<file path="config.mk">
export PLATFORM = ihp-sg13g2
export DESIGN_NAME = aibcr3_dcc_cal_ctrl
export DESIGN_NICKNAME = d
export VERILOG_FILES = /design/src/rtl/aibcr3_dcc_cal_ctrl.sv
export SDC_FILE = /design/constraint.sdc
export NUM_CORES = 1
export LEC_CHECK = 0
export ABC_AREA = 1
export BUFFER_PORTS_ARGS = -buffer_cell sg13g2_buf_2
export CAP_MARGIN = 5
export CORE_MARGIN = 20
export CORE_UTILIZATION = 45
export CTS_CLUSTER_DIAMETER = 40
export DETAILED_ROUTE_END_ITERATION = 6
export PLACE_DENSITY_LB_ADDON = 0.1
export SYNTH_ARGS = -nofsm -noshare
export SYNTH_HDL_FRONTEND = slang
export SYNTH_SLANG_ARGS = --single-unit
</file>
<file path="constraint.sdc">
create_clock -name clk_dcd -period 2.27 [get_ports clk_dcd]
set_input_delay 0.1135 -clock clk_dcd [delete_from_list [all_inputs] [get_ports clk_dcd]]
set_output_delay 0.1135 -clock clk_dcd [all_outputs]
set_load 0.1 [all_outputs]
</file>
<file path="src/rtl/aibcr3_dcc_cal_ctrl.sv">
// DCC/DLL calibration controller: 11-bit SAR search on phase-detector decisions, then +/-1 tracking until lock.
// Emits launch/measure stimulus per step and a registered Gray-coded delay code.
module aibcr3_dcc_cal_ctrl #(
  parameter int SETTLE_CYC   = 16,
  parameter int MAX_RETRY    = 3,
  parameter int LOCK_TOGGLES = 4
) (
  input  logic        clk_dcd,
  input  logic        nrst,
  input  logic        cal_start,
  input  logic        t_up,
  input  logic        t_down,
  output logic        pd_rst_n,
  output logic        launch,
  output logic        measure,
  output logic [2:0]  i_gray,
  output logic [7:0]  f_gray,
  output logic        dll_lock,
  output logic        cal_busy,
  output logic        cal_err,
  output logic [10:0] cal_code
);

  typedef enum logic [2:0] {
    S_IDLE, S_CLR, S_LAUNCH, S_MEAS, S_SETTLE, S_DECIDE, S_LOCKED
  } state_t;

  state_t      state, state_nxt;
  logic [1:0]  up_sync, down_sync;
  logic        up_s, down_s, is_up, is_dn, is_none;
  logic [10:0] code, code_nxt, gray_q;
  logic [3:0]  idx, idx_nxt, toggles, toggles_nxt;
  logic [7:0]  retry, retry_nxt, settle_cnt;
  logic        track, track_nxt, prev_vld, prev_vld_nxt, prev_up, prev_up_nxt;
  logic        err, err_nxt, lock_now;

  always_ff @(posedge clk_dcd) begin
    if (!nrst) begin
      up_sync   <= '0;
      down_sync <= '0;
    end else begin
      up_sync   <= {up_sync[0], t_up};
      down_sync <= {down_sync[0], t_down};
    end
  end

  assign up_s    = up_sync[1];
  assign down_s  = down_sync[1];
  assign is_up   = up_s & ~down_s;
  assign is_dn   = down_s & ~up_s;
  assign is_none = ~(is_up | is_dn);

  // Decision datapath; only DECIDE changes anything.
  always_comb begin
    code_nxt     = code;
    idx_nxt      = idx;
    retry_nxt    = retry;
    toggles_nxt  = toggles;
    track_nxt    = track;
    prev_vld_nxt = prev_vld;
    prev_up_nxt  = prev_up;
    err_nxt      = err;
    if (state == S_DECIDE) begin
      if (!track) begin
        if (is_up || is_dn || retry == 8'(MAX_RETRY - 1)) begin
          code_nxt[idx] = is_up;
          retry_nxt     = '0;
          if (idx != 4'd0) begin
            idx_nxt                = idx - 4'd1;
            code_nxt[idx - 4'd1]   = 1'b1;
          end else begin
            track_nxt    = 1'b1;
            prev_vld_nxt = 1'b0;
            toggles_nxt  = '0;
          end
        end else begin
          retry_nxt = retry + 8'd1;
        end
      end else if (!is_none) begin
        if ((is_up && code == 11'h7FF) || (is_dn && code == 11'h000)) begin
          err_nxt     = 1'b1;
          toggles_nxt = '0;
        end else begin
          code_nxt    = is_up ? code + 11'd1 : code - 11'd1;
          toggles_nxt = (prev_vld && prev_up != is_up) ? toggles + 4'd1 : 4'd0;
        end
        prev_vld_nxt = 1'b1;
        prev_up_nxt  = is_up;
      end
    end
  end

  assign lock_now = (state == S_DECIDE) && track && (toggles_nxt == 4'(LOCK_TOGGLES));

  always_ff @(posedge clk_dcd) begin
    if (!nrst) begin
      state <= S_IDLE;
    end else begin
      state <= state_nxt;
    end
  end

  always_comb begin
    state_nxt = state;
    if (!cal_start) begin
      state_nxt = S_IDLE;
    end else begin
      case (state)
        S_IDLE:   state_nxt = S_CLR;
        S_CLR:    state_nxt = S_LAUNCH;
        S_LAUNCH: state_nxt = S_MEAS;
        S_MEAS:   state_nxt = S_SETTLE;
        S_SETTLE: if (settle_cnt == 8'(SETTLE_CYC - 1)) state_nxt = S_DECIDE;
        S_DECIDE: state_nxt = lock_now ? S_LOCKED : S_CLR;
        S_LOCKED: state_nxt = S_LOCKED;
        default:  state_nxt = S_IDLE;
      endcase
    end
  end

  always_comb begin
    pd_rst_n = !(state == S_IDLE || state == S_CLR);
    launch   = (state == S_LAUNCH);
    measure  = (state == S_MEAS);
    dll_lock = (state == S_LOCKED);
    cal_busy = (state != S_IDLE) && (state != S_LOCKED);
  end

  // Dropping cal_start clears the search context but keeps the sticky error.
  always_ff @(posedge clk_dcd) begin
    if (!nrst) begin
      code <= '0; idx <= 4'd10; retry <= '0; toggles <= '0;
      track <= 1'b0; prev_vld <= 1'b0; prev_up <= 1'b0; err <= 1'b0;
    end else if (!cal_start) begin
      code <= '0; idx <= 4'd10; retry <= '0; toggles <= '0;
      track <= 1'b0; prev_vld <= 1'b0;
    end else if (state == S_IDLE) begin
      code <= 11'h400; idx <= 4'd10; retry <= '0; toggles <= '0;
      track <= 1'b0; prev_vld <= 1'b0; err <= 1'b0;
    end else begin
      code <= code_nxt; idx <= idx_nxt; retry <= retry_nxt; toggles <= toggles_nxt;
      track <= track_nxt; prev_vld <= prev_vld_nxt; prev_up <= prev_up_nxt; err <= err_nxt;
    end
  end

  always_ff @(posedge clk_dcd) begin
    if (!nrst) begin
      settle_cnt <= '0;
      gray_q     <= '0;
    end else begin
      settle_cnt <= (state == S_SETTLE) ? settle_cnt + 8'd1 : 8'd0;
      gray_q     <= code ^ (code >> 1);
    end
  end

  assign i_gray   = gray_q[2:0];
  assign f_gray   = gray_q[10:3];
  assign cal_code = code;
  assign cal_err  = err;

endmodule

</file>
== Word level (Yosys, flattened, before mapping) ==
Index checks and enable logic that the tools add are counted.

* Flip-flop bits (word level): 57
* Bits in latches: 0
* RAM bits: 0
* Bits in read-only memories: 0
* Input bits: 5
* Output and inout port bits: 28
* Word-level logic and storage cells: 122
* Memories kept: 0

* Add/sub/neg operators: 6
* Multiply operators: 0
* Div/mod/pow operators: 0
* Magnitude comparators: 4
* Equal/unequal tests: 18
* Shifts and indexed selects: 0
* Mux-type cells: 36
* Bitwise operators: 11
* Reductions and logical operators: 33

{| class="wikitable"
|+ Operators with widths
! cell !! number
|-
| $mux 11 || 8
|-
| $mux 4 || 7
|-
| $pmux 3 s7 || 1
|-
| $add 8x1->8 const B || 2
|-
| $reduce_and 4->1 || 4
|-
| $mux 1 || 14
|-
| $add 11x1->11 const B || 1
|-
| $bwmux 11 || 1
|-
| $eq 11x11->1 const B || 1
|-
| $logic_not 11->1 || 1
|-
| $or 11x11->11 || 1
|-
| $sub 11x1->11 const B || 1
|-
| $xor 11x10->11 || 1
|-
| $lt 4x5->1 const B || 2
|-
| $reduce_and 5->1 || 2
|-
| $reduce_bool 2->1 || 5
|-
| $eq 3x3->1 const B || 3
|-
| $demux 1 s4 || 2
|-
| $eq 8x2->1 const B || 1
|-
| $eq 8x4->1 const B || 1
|-
| $ge 4x1->1 const B || 2
|-
| $logic_and 1x1->1 || 8
|-
| $mux 8 || 1
|-
| $eq 3x2->1 const B || 2
|-
| 21 further kinds || 36
|}

== Longest topological paths before layout ==
Gate-level depths: netlist (run 1).

* Depth in word-level cells: 13
* Mapped depth: 14
* Gate-level depth less buffers: 14

== Worst setup path before layout (run 1) ==
No wires, ideal clock.

* Kind: reg2out
* Start: register state[1]
* End: output cal_busy
* Arrival: 1625 ps
* Data required time: 2156 ps
* Slack: 532 ps
* Cell stages (with the launch flop): 6
* Buffers on the path: 0
* Cells stage by stage: dfrbpq_1 inv_1 nor2_1 inv_1 nor2_1 nor2_1

* Cells in the longest elaborated chain, start to end: 2
* Elaborated cells between the ends (all ways): 3
* Those cells by class: 1 x eq/ne; 2 x reduce/logical

{| class="wikitable"
|+ Ends and longest elaborated chain
! what !! line !! text
|-
| start: declaration || 28 || <nowiki>state_t state, state_nxt;</nowiki>
|-
| start signal: assignment || 99 || <nowiki>state <= state_nxt;</nowiki>
|-
| $ne 3x3->1 / $reduce_bool 3->1 (equally long branches) || 126 || <nowiki>cal_busy = (state != S_IDLE) && (state != S_LOCKED);</nowiki>
|-
| $logic_and 1x1->1 * || 126 ||
|-
| end: declaration || 19 || <nowiki>output logic cal_busy,</nowiki>
|}

Mark *: on every way between the ends. The rest lies on a longest branch, timed or not.

== Worst setup path in the final report (run 1) ==
* Start: register up_sync[1]
* End: register code[10], in the netlist cal_code[10]

* Cells in the longest elaborated chain, start to end: 8
* Elaborated cells between the ends (all ways): 23
* Those cells by class: 2 x eq/ne; 9 x mux; 5 x bitwise; 7 x reduce/logical

{| class="wikitable"
|+ Ends and longest elaborated chain
! what !! line !! text
|-
| start: declaration || 29 || <nowiki>logic [1:0] up_sync, down_sync;</nowiki>
|-
| start signal: assignment || 42 || <nowiki>up_sync <= {up_sync[0], t_up};</nowiki>
|-
| $and 1x1->1 || 49 || <nowiki>assign is_up = up_s & ~down_s;</nowiki>
|-
| $bwmux 11 || 66 || <nowiki>code_nxt[idx] = is_up;</nowiki>
|-
| $or 11x11->11 (no source line) || - ||
|-
| $mux 11 || 68 || <nowiki>if (idx != 4'd0) begin</nowiki>
|-
| $mux 11 || 65 || <nowiki>if (is_up || is_dn || retry == 8'(MAX_RETRY - 1)) begin</nowiki>
|-
| $mux 11 || 64 || <nowiki>if (!track) begin</nowiki>
|-
| $mux 11 || 63 || <nowiki>if (state == S_DECIDE) begin</nowiki>
|-
| $mux 11 || 137 || <nowiki>end else if (state == S_IDLE) begin</nowiki>
|-
| end signal: assignment || 141 || <nowiki>code <= code_nxt; idx <= idx_nxt; retry <= retry_nxt; toggles <= toggles_nxt;</nowiki>
|-
| end: declaration || 31 || <nowiki>logic [10:0] code, code_nxt, gray_q;</nowiki>
|}

Parallel ways exist; a longest one is shown, timed or not. The select of a mux whose other input is x is not followed.
A chain may end at the register's enable or synchronous reset.

==> impl_results.md, run 1 <==
* Lkg Pwr at approximately 370 nW
* Die area at 0.0241 mm2
* Post-cts sizing count at 0
* DP HPWL at 8700 um
* Initial drt markers at 171
* Pin count of the biggest net entering global routing at 17
* Switching pwr at 0.000372 W
* Final #Nets at 557
* Port bufs at 32
* Final setup viols at 0
* DR WL Metal3 at approximately 5300 um
* Fillcell total at roughly 710
* Pwr Density at 320 mW/mm2
* Setup TNS at 0 ps
* Peak supply drop at about 7.0 mV
* Violated checks: max-fanout violations
* Slew Viols, Final at 0
* Die W at between 150 and 200 um
* Vias in the first global route at 3160
* Min-Delay Startpoint: settle_cnt[0]$_SDFF_PN0_
* Cells after Synth at ~440
* Antenna violations before repair at 0
* Clock power share at a little under two fifths
* Total CTS buffers at 17
* Area after DPL at 0.00666 mm2
* Max Clock Skew at about 3.1 ps
* Max clock buf depth at 2
* Clock Tree Root: buf_4
* Final ANT Viol Nets at 0
* Synthesis Warnings at 1
* Status: finished, violations left
* Placed insts at 528
* Skew-Pair Late Insertion Delay at 330 ps
* Tap cells at 0
* Sequential share of the synthesized area at 46.7%
* Diode count at 0
* Synth unique cells at 27
* Flops & latches, synth at between 50 and 60
* Die Height at 155 um
* GRT Total Usage at under 10%
* Largest cells by area after synthesis: dfrbpq_1 (47%), nand2_1 (9.0%), nor2_1 (6.9%)
* Pwr Total at around 0.0023 W
* Max-cap violations at 0
* Routability cong. at 0.464
* Finished Layout Cells at 557
* CTS HTree Levels at 4
* Via count at 3080
* Clk sinks at 57
* Grt ovf at 0
* WL final at 11200 um
* Avg WL per Cell at approximately 20 um
* Io pins at 33
* Uppermost layer routed: Metal4
* Hold WS at about 270 ps
* 1st-pass router iterations at 4
* Final Instance Area at 0.00717 mm2
* Mapped Area at 0.00598 mm2
* Register share of total power at 59.5%
* CP arrival at 2070 ps
* Final Critical Period at about 1900 ps
* Core area at 0.0126 mm2
* Startpoint Class: flop
* Avg Cell Area, Syn at 13.6 um2
* Worst r2r src: up_sync[1]$_SDFF_PN0_
* Final period utilization at 81.7%
* Slew margin rel. at 85.0%
* Global-route wire length before repair at around 18000 um
* Switch share at 16.2%
* Pins over their fanout limit at 1
* Fraction of layout cells with a size suffix above 1 at a little under a tenth
* CP Launch Point: up_sync[1]$_SDFF_PN0_
* Combinational share of power at 3.6%
* R2r endpoint: cal_code[10]$_SDFFE_PN0P_
* Wl on Metal2 at ~5800 um
* Critical path class: flop to flop
* Row Count at 29
* CP Max Fanout at 8
* Hold Path Class: flop to flop
* Register clock-pin slew on the reported worst setup and hold paths at 30 ps
* Routed wl Metal4 at 148 um
* Post-synth top area share at 46.7%
* Slew at the pin closest to its max-slew limit at 375 ps
* Top cell type by total area after synthesis: dfrbpq_1
* CP Data Required Time at approximately 2500 ps
* DRC viols at 0
* Hold Fails Final Rpt at 0
* Hold depth at 1
* Worst Hold Path EP: settle_cnt[0]$_SDFF_PN0_
* Starting density of the core at 47.6%
* Synth-to-layout area growth at 19.8%
* TritonCTS clock tree: done
* CP endpoint kind: flop
* RSZ-0062 raised after global routing: false
* Worst Reg-to-Reg Cells at 12
* Setup slack, reg-to-reg at slightly above 400 ps
* Vias per cell at between 5 and 6
* FMAX at ~540 MHz
* Cell internal pwr at 0.00192 W
area by class of cell:
| cell class | instances | area [um2] | area share, % |
|---|---|---|---|
| clock inverters | 7 | 38.1 | 0.532 |
| multi-input cells | 309 | 2730 | 38.1 |
| tie cells | 57 | 414 | 5.77 |
| repair buffers | 54 | 495 | 6.91 |
| flip-flops and latches | 57 | 2790 | 39.0 |
| inverters | 56 | 307 | 4.28 |
| clock buffers | 17 | 392 | 5.47 |
power groups by stage:
| stage | logic [W] | registers (W) | clock network (W) |
|---|---|---|---|
| after CTS | 0.0000815 | 0.00136 | 0.000870 |
| after detailed placement | 0.0000761 | 0.00138 | 0 |
| after global routing | 0.0000920 | 0.00136 | 0.000915 |
| after floorplan | 0.0000514 | 0.00139 | 0 |
| final | 0.0000833 | 0.00136 | 0.000846 |
| after global placement | 0.0000760 | 0.00138 | 0 |
worst max path at each step:
stage	end	slack [ps]
floorplan	cal_busy	530
global placement	cal_code[8]$_SDFFE_PP0P_	520
detailed placement	cal_code[10]$_SDFFE_PN0P_	460
CTS	cal_code[10]$_SDFFE_PN0P_	460
global route	cal_code[7]$_SDFFE_PP0P_	230
finish	cal_code[10]$_SDFFE_PN0P_	410
sequential cells by signal, summed over array words and instances (netlist names):
signal,count
cal_err,1
up_sync,2
prev_vld,1
gray_q,11
idx,4
prev_up,1
track,1
state,3
down_sync,2
retry,8
cal_code,11
settle_cnt,8
toggles,4
critical path, stage by stage (launching register included):
cell	delay, ps
dfrbpq_1	210
inv_2	40
nor2_2	90
buf_1	190
buf_1	230
xnor2_1	220
nand2_1	120
o21ai_1	170
nand3_1	100
o21ai_1	130
xnor2_1	110
nand2_1	60
a21oi_1	70
Yosys cell counts:
cell type / number
buf_1: 10
buf_4: 1
nand2b_1: 6
nor3_1: 18
o21ai_1: 37
nor2_1: 57
nand3_1: 29
xor2_1: 3
dfrbpq_1: 57
a21o_1: 4
xnor2_1: 14
inv_1: 55
nor2_2: 1
inv_2: 1
and2_1: 2
buf_2: 4
a21oi_1: 41
tiehi: 1
a22oi_1: 3
nand3b_1: 2
a221oi_1: 3
nor4_1: 5
nor2b_1: 4
buf_8: 1
and3_1: 4
nand2_1: 74
nand4_1: 2
what timing repair did:
item / in CTS / in global routing
hold buffers: 5 / 0
endpoints found under the hold margin: 6 / 0
setup buffers: 0 / 0
per-layer routing:
layer,up-vias,track usage [%]
Metal3,45,11.6
Metal2,1374,15.6
Metal5,-,0
Metal4,0,0
Metal1,1661,-
kinds of logic (layout without fill, tap and decap cells):
group	count (synthesis)	after routing	share of synthesized area, %
AOI/OAI and AO/OA	88	88	13.9
xor gates and xnor gates	17	17	4.12
buffers and inverters	72	134	7.58
DFF	57	57	46.7
other	1	57	0.121
and+or+nand+nor	204	204	27.6
layout by cell type, fill, tap and decap left out, types with 14 or more instances in the layout:
| cell type | instances |
|---|---|
| nor2_1 | 57 |
| xnor2_1 | 14 |
| buf_8 | 16 |
| buf_2 | 32 |
| nand3_1 | 29 |
| dfrbpq_1 | 57 |
| o21ai_1 | 37 |
| nand2_1 | 74 |
| nor3_1 | 18 |
| buf_1 | 17 |
| a21oi_1 | 41 |
| inv_1 | 62 |
| tiehi | 57 |
through the flow:
stage / util [%] / setup slack (ps)
2_1_floorplan: - / 532
3_3_place_gp: 52.9 / 518
6_report: 57.0 / 415
3_5_place_dp: 52.9 / 464
5_1_grt: 57.0 / 231
4_1_cts: 57.0 / 455
(Power assumes the default switching activity.)
==> inputs of run 2 (changes only) <==
==> constraint.sdc (replaced) <==
create_clock -name clk_dcd -period 1.6 [get_ports clk_dcd]
set_input_delay 0.08 -clock clk_dcd [delete_from_list [all_inputs] [get_ports clk_dcd]]
set_output_delay 0.08 -clock clk_dcd [all_outputs]
set_load 0.1 [all_outputs]
==> impl_results.md, run 2 (synthesis gave the netlist of run 1 again) <==
* WL final at 11300 um (+1.1%)
* Status: finished, violations left
* Die Height at 155 um (unchanged)
* Avg WL per Cell at 19.1 um (-4.9%)
* Vias in the first global route at 3124 (-1.1%)
* Hold Fails Final Rpt at 0 (unchanged)
* Pin count of the biggest net entering global routing at 17 (unchanged)
* Antenna violations before repair at 0 (unchanged)
* Peak supply drop at 6.63 mV (-5.9%)
* Routability cong. at 0.469 (+1.1%)
* Initial drt markers at 138 (-19%)
* Wl on Metal2 at 5800 um (+0.66%)
* Hold Path Class: flop to flop
* Placed insts at 544 (+3.0%)
* Leading cell types in the layout, fill and taps excluded: nand2_1 (74), inv_1 (62), tiehi (57), nor2_1 (55), dfrbpq_1 (52)
* Hold WS at 266 ps (-0.413 ps)
* Clk sinks at 57 (unchanged)
* Slew at the pin closest to its max-slew limit at 226 ps (-149 ps)
* DR WL Metal3 at 5050 um (-4.4%)
* Final Instance Area at 0.00748 mm2 (+4.3%)
* 1st-pass router iterations at 4 (unchanged)
* Slew margin rel. at 91.0% (+5.9 points)
* Final Critical Period at 1540 ps (-313 ps)
* Die W at 155 um (unchanged)
* Skew-Pair Late Insertion Delay at 330 ps (about the same)
* Pwr Density at 446 mW/mm2 (+39%)
* TritonCTS clock tree: done
* Most common cell after layout, fill and taps aside: nand2_1
* CP arrival at 1750 ps (-320 ps)
* Fraction of layout cells with a size suffix above 1 at 10.8% (+1.7 points)
* Crit path buffers/inverters at 2 (-1)
* Final period utilization at 96.4% (+15 points)
* CP endpoint kind: flop
* Via count at 3139 (+1.9%)
* Sequential cell area at 0.00280 mm2 (+0.32%)
* Highest-delay cell along the critical path: dfrbpq_2
* Row Count at 29 (unchanged)
* FMAX at 648 MHz (+20%)
* DP HPWL at 8730 um (+0.27%)
* GRT Total Usage at 6.65% (-0.042 points)
* CP Data Required Time at 1810 ps (-670 ps)
* Total CTS buffers at 17 (unchanged)
* Critical path class: flop to flop
* Slew Viols, Final at 0 (unchanged)
* Cells along the critical path: inv_2 > nor2_2 > buf_8 > xnor2_1 > nand3_1 > o21ai_1 > nand3_1 > o21ai_1 > xnor2_1 > nand2_1 > a21oi_1
* CP Max Fanout at 7 (-1)
* Lkg Pwr at 348 nW (-5.1%)
* DRC viols at 0 (unchanged)
* Max-cap violations at 0 (unchanged)
* Area after DPL at 0.00679 mm2 (+2.0%)
* Starting density of the core at 47.6% (unchanged)
* Core area at 0.0126 mm2 (unchanged)
* Finished Layout Cells at 592 (+6.3%)
* Diode count at 0 (unchanged)
* Grt ovf at 0 (unchanged)
* Final ANT Viol Nets at 0 (unchanged)
* Synth-to-layout area growth at 25.0%
* Pins over their fanout limit at 1 (unchanged)
* Final setup viols at 0 (unchanged)
* Startpoint Class: flop
* Routed wl Metal4 at 413 um (+180%)
* Tap cells at 0 (unchanged)
* Multi-input logic area at 0.00276 mm2 (+1.1%)
* Final #Nets at 584 (+4.8%)
* Max Clock Skew at 5.37 ps (+2.25 ps)
* Vias per cell at 5.30 (-4.1%)
* RSZ-0062 raised after global routing: true
* Violated checks: max-fanout violations
* Global-route wire length before repair at 18300 um (-0.44%)
* Port bufs at 32 (unchanged)
* CTS HTree Levels at 4 (unchanged)
* Die area at 0.0241 mm2 (unchanged)
* CP peak stage delay at 190 ps (-40 ps)
* Io pins at 33 (unchanged)
* Clock Tree Root: buf_4
* Register clock-pin slew on the reported worst setup and hold paths at 30 ps (about the same)
* Fillcell total at 710 (+0.28%)
* Max clock buf depth at 2 (unchanged)
* Setup TNS at 0 ps (unchanged)
* Largest delay share family, worst path: simple AND/OR/NAND/NOR gates
-- run 2: worst min-delay path, stage by stage (launching register included) --
cell and delay (ps):
dfrbpq_1 170, nand2_1 40, inv_1 30
-- run 2: repair_timing --
item                       in CTS  in global routing
setup buffers                   0                 12
hold endpoints to repair        7                  0
hold buffers                    4                  0
gates resized for setup         0                  6
setup endpoints to repair       0                 14
-- run 2: report_power, final --
| part | internal, W | total, W | switching, W |
|---|---|---|---|
| clock network | 0.000821 | 0.00127 | 0.000448 |
| registers | 0.00193 | 0.00194 | 0.00000439 |
| logic | 0.0000361 | 0.000127 | 0.0000910 |
-- run 2: cell type report --
| class | instances | area share [%] |
|---|---|---|
| Timing Repair Buffer | 81 | 9.46 |
| Inverter | 56 | 4.10 |
| Tie cell | 57 | 5.53 |
| Multi-Input combinational cell | 309 | 36.9 |
| Sequential cell | 57 | 37.5 |
| Clock buffer | 25 | 6.02 |
| Clock inverter | 7 | 0.510 |
-- run 2: layer usage --
| metal | GRT usage (%) | share of wire, % | vias up |
|---|---|---|---|
| Metal1 | - | - | 1715 |
| Metal2 | 16.7 | 51 | 1358 |
| Metal3 | 10.7 | 45 | 61 |
| Metal4 | 0 | 3.7 | 5 |
| Metal5 | 0 | 0.44 | - |
-- run 2: final timing paths --
| kind | startpoint | to | slack (ps) | cells after the start |
|---|---|---|---|---|
| worst max register to register | up_sync[1]$_SDFF_PN0_ | cal_code[10]$_SDFFE_PN0P_ | 60 | 11 |
| worst min register to register | up_sync[0]$_SDFF_PN0_ | up_sync[1]$_SDFF_PN0_ | 270 | 2 |
| worst max-delay path | up_sync[1]$_SDFF_PN0_ | cal_code[10]$_SDFFE_PN0P_ | 60 | 11 |
| worst min-delay path | up_sync[0]$_SDFF_PN0_ | up_sync[1]$_SDFF_PN0_ | 270 | 2 |
-- run 2: through the flow --
step           total power, W  setup WS, ps  util [%]
2_1_floorplan         0.00204          6.13         -
3_3_place_gp          0.00207          81.3      54.0
3_5_place_dp          0.00207          4.93      54.0
4_1_cts               0.00336          6.80      58.4
5_1_grt               0.00344         -81.2      59.5
6_report              0.00333          57.3      59.5
